--- src/rtl/reset_sequencer.sv ---
// Staggered multi-domain reset sequencer: holds every domain in reset, then releases them one by one.
// Optional watchdog is built only when RST_SEQ_WDT_EN is defined.
module reset_sequencer #(
  parameter int          NUM_DOMAINS    = 4,
  parameter int          HOLD_CYCLES    = 16,
  parameter int          STAGGER_CYCLES = 8,
  parameter logic [23:0] WDT_TIMEOUT    = 24'd1000000
) (
  input  logic                   clk,
  input  logic                   rst,
  input  logic                   sw_rst_req,
  input  logic                   ext_rst_req,
  input  logic                   wdt_kick,
  input  logic                   cause_clear,
  output logic [NUM_DOMAINS-1:0] domain_rst_n,
  output logic                   all_released,
  output logic [2:0]             rst_cause
);

  typedef enum logic [1:0] {HOLD, RELEASE, RUN} state_t;

  localparam logic [7:0] HOLD_LAST = 8'(HOLD_CYCLES - 1);
  localparam logic [7:0] STAG_LAST = 8'(STAGGER_CYCLES - 1);
  localparam logic [2:0] IDX_LAST  = 3'(NUM_DOMAINS - 1);

  state_t                 state, state_nxt;
  logic [7:0]             cnt, cnt_nxt;
  logic [2:0]             idx, idx_nxt;
  logic [NUM_DOMAINS-1:0] dom_nxt;
  logic                   wdt_evt;
  logic                   evt;
  logic [2:0]             cause_now;

`ifdef RST_SEQ_WDT_EN
  localparam logic [23:0] WDT_LAST = WDT_TIMEOUT - 24'd1;
  logic [23:0] wdt_cnt;

  assign wdt_evt = (state == RUN) && (wdt_cnt == WDT_LAST);

  // Runs only in RUN; any departure from RUN (including its own expiry) restarts it.
  always_ff @(posedge clk) begin
    if (rst)
      wdt_cnt <= '0;
    else if (state != RUN || wdt_kick || evt)
      wdt_cnt <= '0;
    else if (wdt_cnt != WDT_LAST)
      wdt_cnt <= wdt_cnt + 24'd1;
  end
`else
  logic wdt_unused;
  assign wdt_unused = wdt_kick ^ (^WDT_TIMEOUT);
  assign wdt_evt    = 1'b0;
`endif

  assign evt       = sw_rst_req | ext_rst_req | wdt_evt;
  assign cause_now = {wdt_evt, ext_rst_req, sw_rst_req};

  always_comb begin
    state_nxt = state;
    cnt_nxt   = cnt;
    idx_nxt   = idx;
    dom_nxt   = domain_rst_n;
    case (state)
      HOLD: begin
        dom_nxt = '0;
        idx_nxt = '0;
        if (evt)
          cnt_nxt = '0;
        else if (cnt >= HOLD_LAST) begin
          state_nxt = RELEASE;
          cnt_nxt   = '0;
          dom_nxt   = NUM_DOMAINS'(1);
        end else
          cnt_nxt = cnt + 8'd1;
      end
      RELEASE: begin
        if (evt) begin
          state_nxt = HOLD;
          cnt_nxt   = '0;
          idx_nxt   = '0;
          dom_nxt   = '0;
        end else if (idx == IDX_LAST) begin
          state_nxt = RUN;
          cnt_nxt   = '0;
        end else if (cnt >= STAG_LAST) begin
          // Released bits are contiguous from bit 0, so shifting in a 1 frees the next domain.
          cnt_nxt = '0;
          idx_nxt = idx + 3'd1;
          dom_nxt = NUM_DOMAINS'({domain_rst_n, 1'b1});
        end else
          cnt_nxt = cnt + 8'd1;
      end
      RUN: begin
        if (evt) begin
          state_nxt = HOLD;
          cnt_nxt   = '0;
          idx_nxt   = '0;
          dom_nxt   = '0;
        end
      end
      default: begin
        state_nxt = HOLD;
        cnt_nxt   = '0;
        idx_nxt   = '0;
        dom_nxt   = '0;
      end
    endcase
  end

  always_ff @(posedge clk) begin
    if (rst) begin
      state        <= HOLD;
      cnt          <= '0;
      idx          <= '0;
      domain_rst_n <= '0;
      all_released <= 1'b0;
      rst_cause    <= 3'b000;
    end else begin
      state        <= state_nxt;
      cnt          <= cnt_nxt;
      idx          <= idx_nxt;
      domain_rst_n <= dom_nxt;
      all_released <= (state_nxt == RUN);
      if (evt)
        rst_cause <= cause_now;
      else if (cause_clear)
        rst_cause <= 3'b000;
    end
  end

endmodule

--- config.mk ---
export PLATFORM = ihp-sg13g2
export DESIGN_NAME = reset_sequencer
export DESIGN_NICKNAME = d
export VERILOG_FILES = /design/src/rtl/reset_sequencer.sv
export SDC_FILE = /design/constraint.sdc
export NUM_CORES = 1
export LEC_CHECK = 0
export BUFFER_PORTS_ARGS = -buffer_cell sg13g2_buf_2
export CORE_AREA = 22 22 85 88
export CTS_CLUSTER_DIAMETER = 80
export DETAILED_ROUTE_END_ITERATION = 16
export DIE_AREA = 0 0 107 110
export GPL_TIMING_DRIVEN = 0
export SYNTH_ARGS = -nofsm -noshare
export SYNTH_HDL_FRONTEND = slang
export SYNTH_SLANG_ARGS = --single-unit
--- constraint.sdc ---
create_clock -name clk -period 1 [get_ports clk]
set_input_delay 0.1 -clock clk [delete_from_list [all_inputs] [get_ports clk]]
set_output_delay 0.1 -clock clk [all_outputs]
set_load 0.1 [all_outputs]
Word level (Yosys, flattened, before mapping)
Cells that the tools add are included.
{"block": "op_classes", "addsub": 2, "order_cmp": 2, "eq_ne": 7, "mux": 27, "bitwise": 1, "reduce_logical": 3}
{"cell": "two-way mux 8 bit", "count": 6}
{"cell": "one-hot mux 8 bit (3 select lines)", "count": 1}
{"cell": "two-way mux 4 bit", "count": 4}
{"cell": "two-way mux 2 bit", "count": 7}
{"cell": "two-way mux 3 bit", "count": 4}
{"cell": "one-hot mux 4 bit (3 select lines)", "count": 1}
{"cell": "adder 8 x 1 -> 8 bit (second input constant)", "count": 1}
{"cell": "greater-or-equal comparator 8 x 3 -> 1 bit (second input constant)", "count": 1}
{"cell": "greater-or-equal comparator 8 x 4 -> 1 bit (second input constant)", "count": 1}
{"cell": "inequality test 3 bit (second input constant)", "count": 2}
{"cell": "one-hot mux 2 bit (3 select lines)", "count": 1}
{"cell": "one-hot mux 3 bit (2 select lines)", "count": 1}
{"cell": "== test 2 bit (second input constant)", "count": 2}
{"cell": "adder 3 x 1 -> 3 bit (second input constant)", "count": 1}
{"cell": "== test 3 x 2 -> 1 bit (second input constant)", "count": 1}
{"cell": "AND reduction 3 bit", "count": 1}
{"cell": "== test 2 x 1 -> 1 bit (second input constant)", "count": 1}
{"cell": "zero test 2 bit", "count": 1}
{"cell": "two-way mux 1 bit", "count": 2}
{"cell": "inequality test 2 bit (second input constant)", "count": 1}
{"cell": "nonzero test 2 bit", "count": 1}
{"cell": "OR 1 bit", "count": 1}
{"block": "totals", "reg_bits": 20, "inputBits": 6, "output_inout_bits": 8}

Logic depth before layout (Yosys ltp)
Gate-level depths: netlist (run 1).
{"block": "depth", "ltp_word": 5, "ltp_mapped": 5, "mapped_depth_nobuf": 4}

Worst setup path after synthesis (run 1)
OpenSTA, ideal clock, no wires.
{"block": "synth_path", "kind": "reg-to-reg", "startpoint": "reg all_released (netlist name)", "endpoint": "reg cnt[1]", "setup_ns": 0.139, "t_arrival_ns": 0.975, "t_required_ns": 0.861, "slack_ns": -0.113, "stages_incl_launch_ff": 4, "synth_period_minus_slack_ns": 1.113, "cell_sequence": "dfrbpq_1 > a21oi_1 > xnor2_1 > nor4_1"}
{"element": "to (signal assigned)", "line": "120", "text": "cnt <= cnt_nxt;"}
{"element": "to (decl)", "line": "27", "text": "logic [7:0] cnt, cnt_nxt;"}

Worst setup path in the final report (run 1)
{"block": "layout_path", "startpoint": "reg state[0]", "endpoint": "reg cnt[2]"}
{"block": "layout_via", "elab_chain_len": 2}
{"element": "from (decl)", "line": "26", "text": "state_t state, state_nxt;"}
{"element": "from (signal assigned)", "line": "119", "text": "state <= state_nxt;"}
{"element": "== test 2 bit, or another cell as far along", "line": "63", "text": "case (state)"}
{"element": "one-hot mux 8 bit (3 select lines) or inequality test 2 bit (tied branches)"}
Parallel ways exist; a longest one is shown, timed or not.
A chain may end at the register's enable or synchronous reset.

==> flow_summary_export.csv, run 1 <==
group,metric,value,unit
run_status,status,"finished, final reports clean",
clock_tree,cts-root-buf,"buf_2",
final_layout,syn_to_final_growth,21.30,%
yosys,syn_avg_cell_area,15.67,µm²
setup_path,r2r_start,"state[0]",
setup_path,r2r_cells,5,
place,hpwl,1.917,mm
floorplanning,core_area,0.004041,mm²
drt,drt_wl_total,2.566,mm
clock_tree,cts_tree,"done",
setup_path,rr_endpoint,"cnt[2]",
grt,grt_usage,3.325,%
floorplanning,io_pins,14,
yosys,ys_types,25,
final_layout,final_cell_area,0.001767,mm²
setup_path,cp_max_fo,7,
setup_path,cp-end-kind,"flip-flop",
timing,final-hold-violation-count,0,
final_layout,nets,136,
yosys,ys_seq_area_share,50.44,%
drt,vias,722,
timing,setup_viol,0,
drt,drt-wirelength-per-cell,19.89,µm
timing,whs,0.1089,ns
final_layout,final-seq-area,736.6,µm²
yosys,muxShareOfSynthArea,0,%
drt,via_per_inst,5.597,
setup_path,crit_type,"flip-flop to flip-flop",
timing,clock.fmax,1.079,GHz
timing,min_period_over_period,92.64,%
power_and_ir_drop,p_leak,144.8,nW
clock_tree,clock_path_buffers,2,
clock_tree,worstSkewPairLatency,0.18,ns
yosys,synth_comb_area_leader,"simple AND/OR/NAND/NOR gates",
yosys,synthCells,93,
yosys,synth_ff_type,"dfrbpq_1",
power_and_ir_drop,finalPower,1.125,mW
setup_path,critPathLaunch,"state[0]",
clock_tree,htreeDepth,2,
floorplanning,initial_core_util,36.06,%
hold_path,hold_path_class,"input pin to flip-flop",
floorplanning,dieArea,0.01177,mm²
setup_path,start_kind,"flip-flop",
final_layout,layout-drive-gt1-share,18.60,%
setup_path,r2r_slack,0.07,ns
grt,grt_pass1_wl,4.017,mm
drt,dr.pass1.iters,4,
yosys,syn_area,0.001457,mm²
yosys,synth-compound-area-share,16.06,%
setup_path,cp-endpoint,"cnt[2]",
grt,grt-ovfl-total,0,
final_layout,fin_cells,129,
power_and_ir_drop,powerDensity,636.7,mW/mm²
timing,slew-limit-headroom,91.13,%
setup_path,crit_arrival,0.97,ns
clock_tree,clkTransAtPathRegs,0.05,ns
final_layout,nFillCells,265,
clock_tree,clock_sinks,15,
job,maxCapViolCount,0,
floorplanning,chipWidth,107,µm
power_and_ir_drop,vdd_drop_max,1892,µV
final_layout,multi_input_area,631.4,µm²
final_layout,post-route-util,43.74,%
floorplanning,dieHeight,110,µm
timing,drv_fanout,0,
yosys,synth_xor_area_share,1.993,%
place,placed_area,0.001675,mm²
grt,antenna_found_initial,0,
setup_path,crit_required,1.04,ns
floorplanning,fp-row-count,17,
yosys,synthSimpleGateAreaFrac,24.53,%
timing,final-max-slew-violation-count,0,
drt,remaining_drc_errors,0,
floorplanning,tap_cells,0,
place,io_buffers,11,
timing,period_needed,0.9264,ns
grt,grt_start_max_net_pins,9,
timing,worst_pin_slew,0.2225,ns
yosys,ys_warn_count,1,
yosys,ys_ff_latch,15,
drt,ant_nets,0,
drt,drt-initial-drc-count,63,
clock_tree,cts_made_buffers,5,
final_layout,antenna_cells,0,
place,placed_cells,120,
place,place_congestion,0.4531,
clock_tree,cts_hold_buf,0,
timing,finalClockSkew,0.006697,ns
grt,grt_pass1_vias,695,
routing by layer:
metal	wire [µm]	share of wire [%]	up-vias	GRT usage, %
Metal2	1483	58	318	8.701
Metal3	1038	40	11	5.000
Metal5	0	0	-	0
Metal4	44	1.7	0	0
Metal1	-	-	393	-
layout make-up:
type	count	area share (%)
buffer	4	2.156
clock buffer	5	2.567
clock inverter	1	0.3080
inverter	9	2.772
multi-input combinational	63	35.73
sequential	15	41.68
tie	16	6.571
timing repair buffer	16	8.214
flip-flops by register name, summed over array words and instances (netlist names):
signal and flops:
idx 3, rst_cause 2, domain_rst_n 4, cnt 4
state 1, all_released 1
critical path, stage by stage, from the launching register on:
cell,delay (ns)
dfrbpq_1,0.19
nor2b_2,0.12
and3_1,0.13
buf_4,0.11
a21oi_1,0.09
nor4_2,0.15
report_power, final:
part           switching [mW]  total (mW)  internal [mW]
clock                   0.134       0.236          0.102
combinational          0.0526      0.0694         0.0168
sequential            0.00322       0.820          0.817
worst min path at each step:
stage                    start               to  slack [ns]  cells past startpoint
6_report            sw_rst_req     rst_cause[0]        0.11                      3
5_1_grt             sw_rst_req     rst_cause[0]        0.10                      3
4_1_cts             sw_rst_req     rst_cause[0]         0.1                      3
3_5_place_dp   domain_rst_n[1]  domain_rst_n[2]        0.29                      2
3_3_place_gp   domain_rst_n[3]  domain_rst_n[3]        0.29                      2
2_1_floorplan       sw_rst_req     rst_cause[0]        0.19                      2
Yosys cell counts (2+ instances only):
master / n / area, µm²
nor3_1: 3 / 27.22
nor4_1: 3 / 32.66
nand4_1: 3 / 32.66
nor2_1: 7 / 50.80
dfrbpq_1: 15 / 734.8
and2_1: 3 / 27.22
nand2_1: 8 / 58.06
a21oi_1: 7 / 63.50
inv_1: 9 / 48.99
nand3_1: 3 / 27.22
o21ai_1: 9 / 81.65
a22oi_1: 3 / 32.55
a221oi_1: 3 / 43.55
and3_1: 4 / 50.80
buf_1: 2 / 14.52
xnor2_1: 2 / 29.03
per-stage QoR:
stage | worst slack [ns] | TNS, ns
floorplan | 0.04668 | 0
global placement | 0.05239 | 0
detailed placement | 0.01464 | 0
CTS | 0.01530 | 0
global route | -0.004426 | -0.004426
finish | 0.07362 | 0
repair_timing:
| action | in CTS | in global routing |
|---|---|---|
| endpoints found under the setup margin | 0 | 11 |
| setup buffers | 0 | 3 |
| resized for setup | 0 | 2 |
logic make-up after synthesis:
| family | count (synthesis) |
|---|---|
| AND/OR/NAND/NOR | 38 |
| AO/OA/AOI/OAI | 23 |
| flip-flops | 15 |
| buffers and inverters | 13 |
| XOR/XNOR | 2 |
| other | 2 |
cell usage in the layout (no fill, tap or decap), types with 2 or more instances in the layout:
| master | count |
|---|---|
| a21oi_1 | 7 |
| a221oi_1 | 3 |
| a22oi_1 | 3 |
| and2_1 | 3 |
| and3_1 | 4 |
| buf_1 | 5 |
| buf_2 | 18 |
| buf_4 | 2 |
| dfrbpq_1 | 14 |
| inv_1 | 10 |
| nand2_1 | 8 |
| nand3_1 | 3 |
| nand4_1 | 3 |
| nor2_1 | 7 |
| nor3_1 | 3 |
| nor4_1 | 2 |
| o21ai_1 | 9 |
| tiehi | 15 |
| xnor2_1 | 2 |
Note: power is estimated with default switching activity, not from simulation.
==> run 2, diff against run 1 <==
--- a/config.mk
+++ b/config.mk
@@ -6,11 +6,12 @@
 export NUM_CORES = 1
 export LEC_CHECK = 0
 export BUFFER_PORTS_ARGS = -buffer_cell sg13g2_buf_2
-export CORE_AREA = 22 22 85 88
+export CORE_AREA = 18 18 81 84
 export CTS_CLUSTER_DIAMETER = 80
 export DETAILED_ROUTE_END_ITERATION = 16
-export DIE_AREA = 0 0 107 110
+export DIE_AREA = 0 0 99 102
 export GPL_TIMING_DRIVEN = 0
+export REMOVE_ABC_BUFFERS = 1
 export SYNTH_ARGS = -nofsm -noshare
 export SYNTH_HDL_FRONTEND = slang
 export SYNTH_SLANG_ARGS = --single-unit
==> run 2 against run 1 <==
Setup slack worse by 0.039 ns. Via count down 2.4%. Die area down 14%. Design area down 1.5%. Utilization down 0.34 points. Final cell count down 2.3%. Clock skew down 0.0047 ns. Clock power down 2%. Sequential cell count unchanged. Fmax down 4.0%. Worst hold slack better by 0.00092 ns. Critical path type unchanged.
==> flow_summary_export.csv, run 2 (synthesis gave the netlist of run 1 again) <==
group,metric,value,unit
timing,period_needed,0.9651,ns
timing,finalWorstSetupSlack,0.03488,ns
floorplanning,fp-row-count,17,
place,place_congestion,0.4525,
clock_tree,cts-root-buf,"buf_2",
power_and_ir_drop,p_leak,145.9,nW
place,hpwl,1.791,mm
clock_tree,worstSkewPairLatency,0.18,ns
final_layout,final_cell_area,0.001740,mm²
drt,dr.pass1.iters,4,
drt,dr_wl_metal4,120,µm
timing,setup_viol,0,
grt,grt_pass1_wl,3.830,mm
floorplanning,dieArea,0.01010,mm²
clock_tree,cts_made_buffers,5,
drt,drt-wirelength-per-cell,18.72,µm
drt,remaining_drc_errors,0,
clock_tree,clock_path_buffers,2,
timing,slew-limit-headroom,91.36,%
grt,grt_pass1_vias,692,
timing,finalClockSkew,0.002039,ns
floorplanning,chipWidth,99,µm
drt,via_per_inst,5.595,
timing,rsz0062_at_grt,"false",
place,pre_cts_slack,-0.08335,ns
final_layout,multi_input_area,636.9,µm²
clock_tree,clock_sinks,15,
final_layout,reg_top3,"cnt (4), domain_rst_n (4), idx (3)",
final_layout,final-seq-area,740.3,µm²
place,placed_area,0.001642,mm²
floorplanning,io_pins,14,
final_layout,syn_to_final_growth,19.43,%
power_and_ir_drop,vdd_drop_max,2911,µV
timing,drv_fanout,0,
floorplanning,tap_cells,0,
setup_path,r2r_slack,0.03,ns
timing,final-max-slew-violation-count,0,
grt,antenna_found_initial,0,
grt,grt-ovfl-total,0,
drt,drt-initial-drc-count,87,
clock_tree,htreeDepth,2,
floorplanning,dieHeight,102,µm
drt,ant_nets,0,
job,maxCapViolCount,0,
clock_tree,cts_hold_buf,0,
final_layout,mostFrequentLayoutCell,"buf_2",
final_layout,antenna_cells,0,
timing,final-hold-violation-count,0,
final_layout,nets,133,
final_layout,nFillCells,253,
final_layout,layout-drive-gt1-share,20.63,%
setup_path,crit_required,1.06,ns
setup_path,crit_type,"flip-flop to flip-flop",
hold_path,hold_path_class,"input pin to flip-flop",
floorplanning,core_area,0.004010,mm²
drt,drt_wl_total,2.359,mm
grt,grt_start_max_net_pins,9,
drt,wl_metal2,1.285,mm
setup_path,crit_arrival,1.03,ns
final_layout,final_cell_mix,"18 x buf_2, 15 x tiehi, 12 x dfrbpq_1",
setup_path,start_kind,"flip-flop",
timing,worst_pin_slew,0.2166,ns
drt,wl_metal3,953,µm
clock_tree,cts_tree,"done",
setup_path,cp_max_fo,4,
place,io_buffers,11,
drt,vias,705,
timing,min_period_over_period,96.51,%
run_status,status,"finished, final reports clean",
timing,clock.fmax,1.036,GHz
power_and_ir_drop,powerDensity,645.2,mW/mm²
floorplanning,initial_core_util,36.33,%
grt,grt_usage,3.598,%
timing,final.setup.tns,0,ns
clock_tree,clkTransAtPathRegs,0.05,ns
final_layout,post-route-util,43.39,%
setup_path,cp-end-kind,"flip-flop",
## run 2: cell types whose count changed in the layout (fill, tap and decap cells not counted), sizes merged
cell and change:
buf -3
## run 2: per-stage QoR
stage	std cells	hold slack [ns]	total power, mW
after floorplan	103	0.1527	0.8749
after global placement	114	0.2842	0.8929
after detailed placement	117	0.2864	0.8965
after CTS	124	0.1055	1.129
after global routing	126	0.1023	1.169
final	126	0.1098	1.123
## run 2: worst max-delay path, stage by stage, from the launching register on
cell and delay (ns):
dfrbpq_1 0.21, nand3_1 0.17, buf_1 0.12, nor2_1 0.11, xnor2_1 0.12, and3_1 0.13
## run 2: final timing paths
path	from	endpoint	cells after the start
setup / recovery	cnt[2]	cnt[3]	5
hold / removal	sw_rst_req	rst_cause[0]	3
setup reg to reg	cnt[2]	cnt[3]	5
hold reg to reg	domain_rst_n[3]	domain_rst_n[3]	2
## run 2: where the power goes
part	internal (mW)	switching (mW)	total, mW
sequential	0.818	0.00323	0.821
clock	0.102	0.130	0.232
combinational	0.0166	0.0527	0.0693
total	0.936	0.186	1.12
## run 2: layout make-up
class | count | share of cell area [%]
sequential | 15 | 42.54
multi-input combinational | 63 | 36.60
timing repair buffer | 17 | 8.446
tie | 16 | 6.674
inverter | 9 | 2.815
clock buffer | 5 | 2.607
clock inverter | 1 | 0.3128
## run 2: metal layers
metal / up-vias / share of wire (%) / GRT usage, %
Metal5: - / 0 / 0
Metal4: 0 / 5.1 / 0
Metal3: 24 / 40 / 5.351
Metal2: 297 / 54 / 9.450
Metal1: 384 / - / -
## run 2: repair_timing
item | CTS | global route
resized for setup | 1 | 7
setup buffers | 1 | 2
setup endpoints to repair | 2 | 7
pin swaps | 0 | 4
==> run 3, diff against run 2 <==
--- a/config.mk
+++ b/config.mk
@@ -7,11 +7,11 @@
 export LEC_CHECK = 0
 export BUFFER_PORTS_ARGS = -buffer_cell sg13g2_buf_2
 export CORE_AREA = 18 18 81 84
+export CTS_BUF_LIST = sg13g2_buf_4
 export CTS_CLUSTER_DIAMETER = 80
 export DETAILED_ROUTE_END_ITERATION = 16
 export DIE_AREA = 0 0 99 102
 export GPL_TIMING_DRIVEN = 0
-export REMOVE_ABC_BUFFERS = 1
 export SYNTH_ARGS = -nofsm -noshare
 export SYNTH_HDL_FRONTEND = slang
 export SYNTH_SLANG_ARGS = --single-unit
==> run 3 against run 2 <==
Utilization rose by 1.8 points. Design area rose by 4.1%. Fmax rose by 2.4%. Register-to-register slack improved by 0.02 ns. Global-route usage rose by 0.073 points. Largest power group unchanged. Critical endpoint unchanged. Sequential power barely moved. Largest cell class unchanged. Sequential cell count did not move.
==> flow_summary_export.csv, run 3 (synthesis gave the netlist of run 1 again) <==
group,metric,value,unit
run_status,status,"finished, final reports clean",
timing,slew-limit-headroom,91.37,%
hold_path,holdPathEnd,"rst_cause[0]",
grt,grt_usage,3.671,%
final_layout,reg_top3,"cnt (4), domain_rst_n (4), idx (3)",
timing,clock.fmax,1.061,GHz
drt,remaining_drc_errors,0,
floorplanning,tap_cells,0,
hold_path,hold_path_class,"input pin to flip-flop",
clock_tree,cts_made_buffers,5,
clock_tree,clock_path_buffers,2,
final_layout,nets,136,
place,place_congestion,0.4355,
setup_path,r2r_start,"cnt[0]",
final_layout,final_cell_mix,"15 x tiehi, 12 x buf_2, 12 x dfrbpq_1",
floorplanning,fp-row-count,17,
setup_path,crit_required,1.07,ns
clock_tree,cts-root-buf,"buf_4",
floorplanning,core_area,0.004010,mm²
final_layout,mostFrequentLayoutCell,"tiehi",
timing,worst_pin_slew,0.2165,ns
drt,vias,712,
final_layout,fin_cells,129,
floorplanning,dieArea,0.01010,mm²
setup_path,r2r_slack,0.06,ns
final_layout,post-route-util,45.16,%
drt,drt_wl_total,2.514,mm
setup_path,cp_max_fo,4,
grt,antenna_found_initial,0,
setup_path,start_kind,"flip-flop",
clock_tree,clkTransAtPathRegs,0.04,ns
floorplanning,dieHeight,102,µm
timing,final-max-slew-violation-count,0,
clock_tree,cts_tree,"done",
timing,whs,0.1104,ns
setup_path,r2r_cells,5,
floorplanning,io_pins,14,
floorplanning,initial_core_util,36.33,%
final_layout,antenna_cells,0,
timing,period_needed,0.9424,ns
place,hpwl,1.875,mm
job,maxCapViolCount,0,
power_and_ir_drop,vdd_drop_max,5730,µV
place,placed_cells,120,
floorplanning,chipWidth,99,µm
drt,via_per_inst,5.519,
grt,grt_start_max_net_pins,9,
grt,grt_pass1_wl,3.888,mm
place,io_buffers,11,
clock_tree,htreeDepth,2,
drt,drt-initial-drc-count,73,
grt,grt-ovfl-total,0,
power_and_ir_drop,powerDensity,674.7,mW/mm²
setup_path,crit_type,"flip-flop to flip-flop",
hold_path,min_path_cells,3,
setup_path,cp-end-kind,"flip-flop",
final_layout,syn_to_final_growth,24.28,%
drt,dr.pass1.iters,4,
drt,ant_nets,0,
clock_tree,worstSkewPairLatency,0.18,ns
timing,finalClockSkew,0.003314,ns
timing,rsz0062_at_grt,"true",
final_layout,nFillCells,250,
clock_tree,cts_hold_buf,0,
timing,drv_fanout,0,
clock_tree,clock_sinks,15,
timing,final-hold-violation-count,0,
timing,setup_viol,0,
final_layout,layout-drive-gt1-share,20.93,%
grt,grt_pass1_vias,671,
power_and_ir_drop,p_leak,143.1,nW
drt,drt-wirelength-per-cell,19.49,µm
hold_path,min-delay-start,"sw_rst_req",
setup_path,crit_arrival,1.01,ns
setup_path,rr_endpoint,"cnt[3]",
timing,min_period_over_period,94.24,%
[run 3: worst max path at each step]
stage / start / to / cells after the start / slack, ns
floorplan: all_released / cnt[2] / 5 / 0.05
global placement: cnt[1] / idx[1] / 4 / 0.06
detailed placement: sw_rst_req / idx[0] / 7 / -0.0008
CTS: state[0] / idx[0] / 6 / 0.008
global route: cnt[2] / cnt[3] / 5 / -0.005
finish: cnt[0] / cnt[3] / 5 / 0.06
[run 3: critical path, stage by stage, from the launching register on]
cell      delay [ns]
dfrbpq_1        0.21
nand3_1         0.17
buf_1           0.12
nor2_1          0.10
xnor2_1         0.11
and3_1          0.13
[run 3: what timing repair did]
| item | in CTS | in global routing |
|---|---|---|
| setup buffers | 0 | 3 |
| setup endpoints to repair | 0 | 7 |
| resized for setup | 0 | 7 |
[run 3: power by group]
group          total, mW  internal, mW  switching [mW]
combinational     0.0711        0.0178          0.0533
clock              0.327         0.186           0.141
sequential         0.824         0.820         0.00327
total               1.22          1.02           0.198
[run 3: area by class of cell]
cell class / count / area (µm²) / area share, %
inverters: 9 / 48.99 / 2.705
tie cells: 16 / 116.1 / 6.413
plain buffers: 4 / 38.10 / 2.104
repair buffers: 16 / 143.3 / 7.916
flip-flops and latches: 15 / 740.3 / 40.88
multi-input cells: 63 / 645.9 / 35.67
clock inverters: 1 / 5.443 / 0.3006
clock buffers: 5 / 72.58 / 4.008
[run 3: per-stage QoR]
stage | cell area (µm²) | setup slack (ns) | power (mW) | setup TNS, ns
global placement | 1660 | 0.05677 | 0.8958 | 0
finish | 1811 | 0.05757 | 1.222 | 0
CTS | 1753 | 0.007617 | 1.229 | 0
global route | 1811 | -0.004863 | 1.265 | -0.008873
detailed placement | 1675 | -0.0007767 | 0.8982 | -0.0007767
floorplan | 1560 | 0.04668 | 0.8798 | 0
[run 3: layer usage]
layer | GRT usage (%) | vias to the layer above | wire length [µm]
Metal1 | - | 392 | -
Metal2 | 9.920 | 308 | 1535
Metal3 | 5.240 | 12 | 924
Metal4 | 0 | 0 | 55
Metal5 | 0 | - | 0
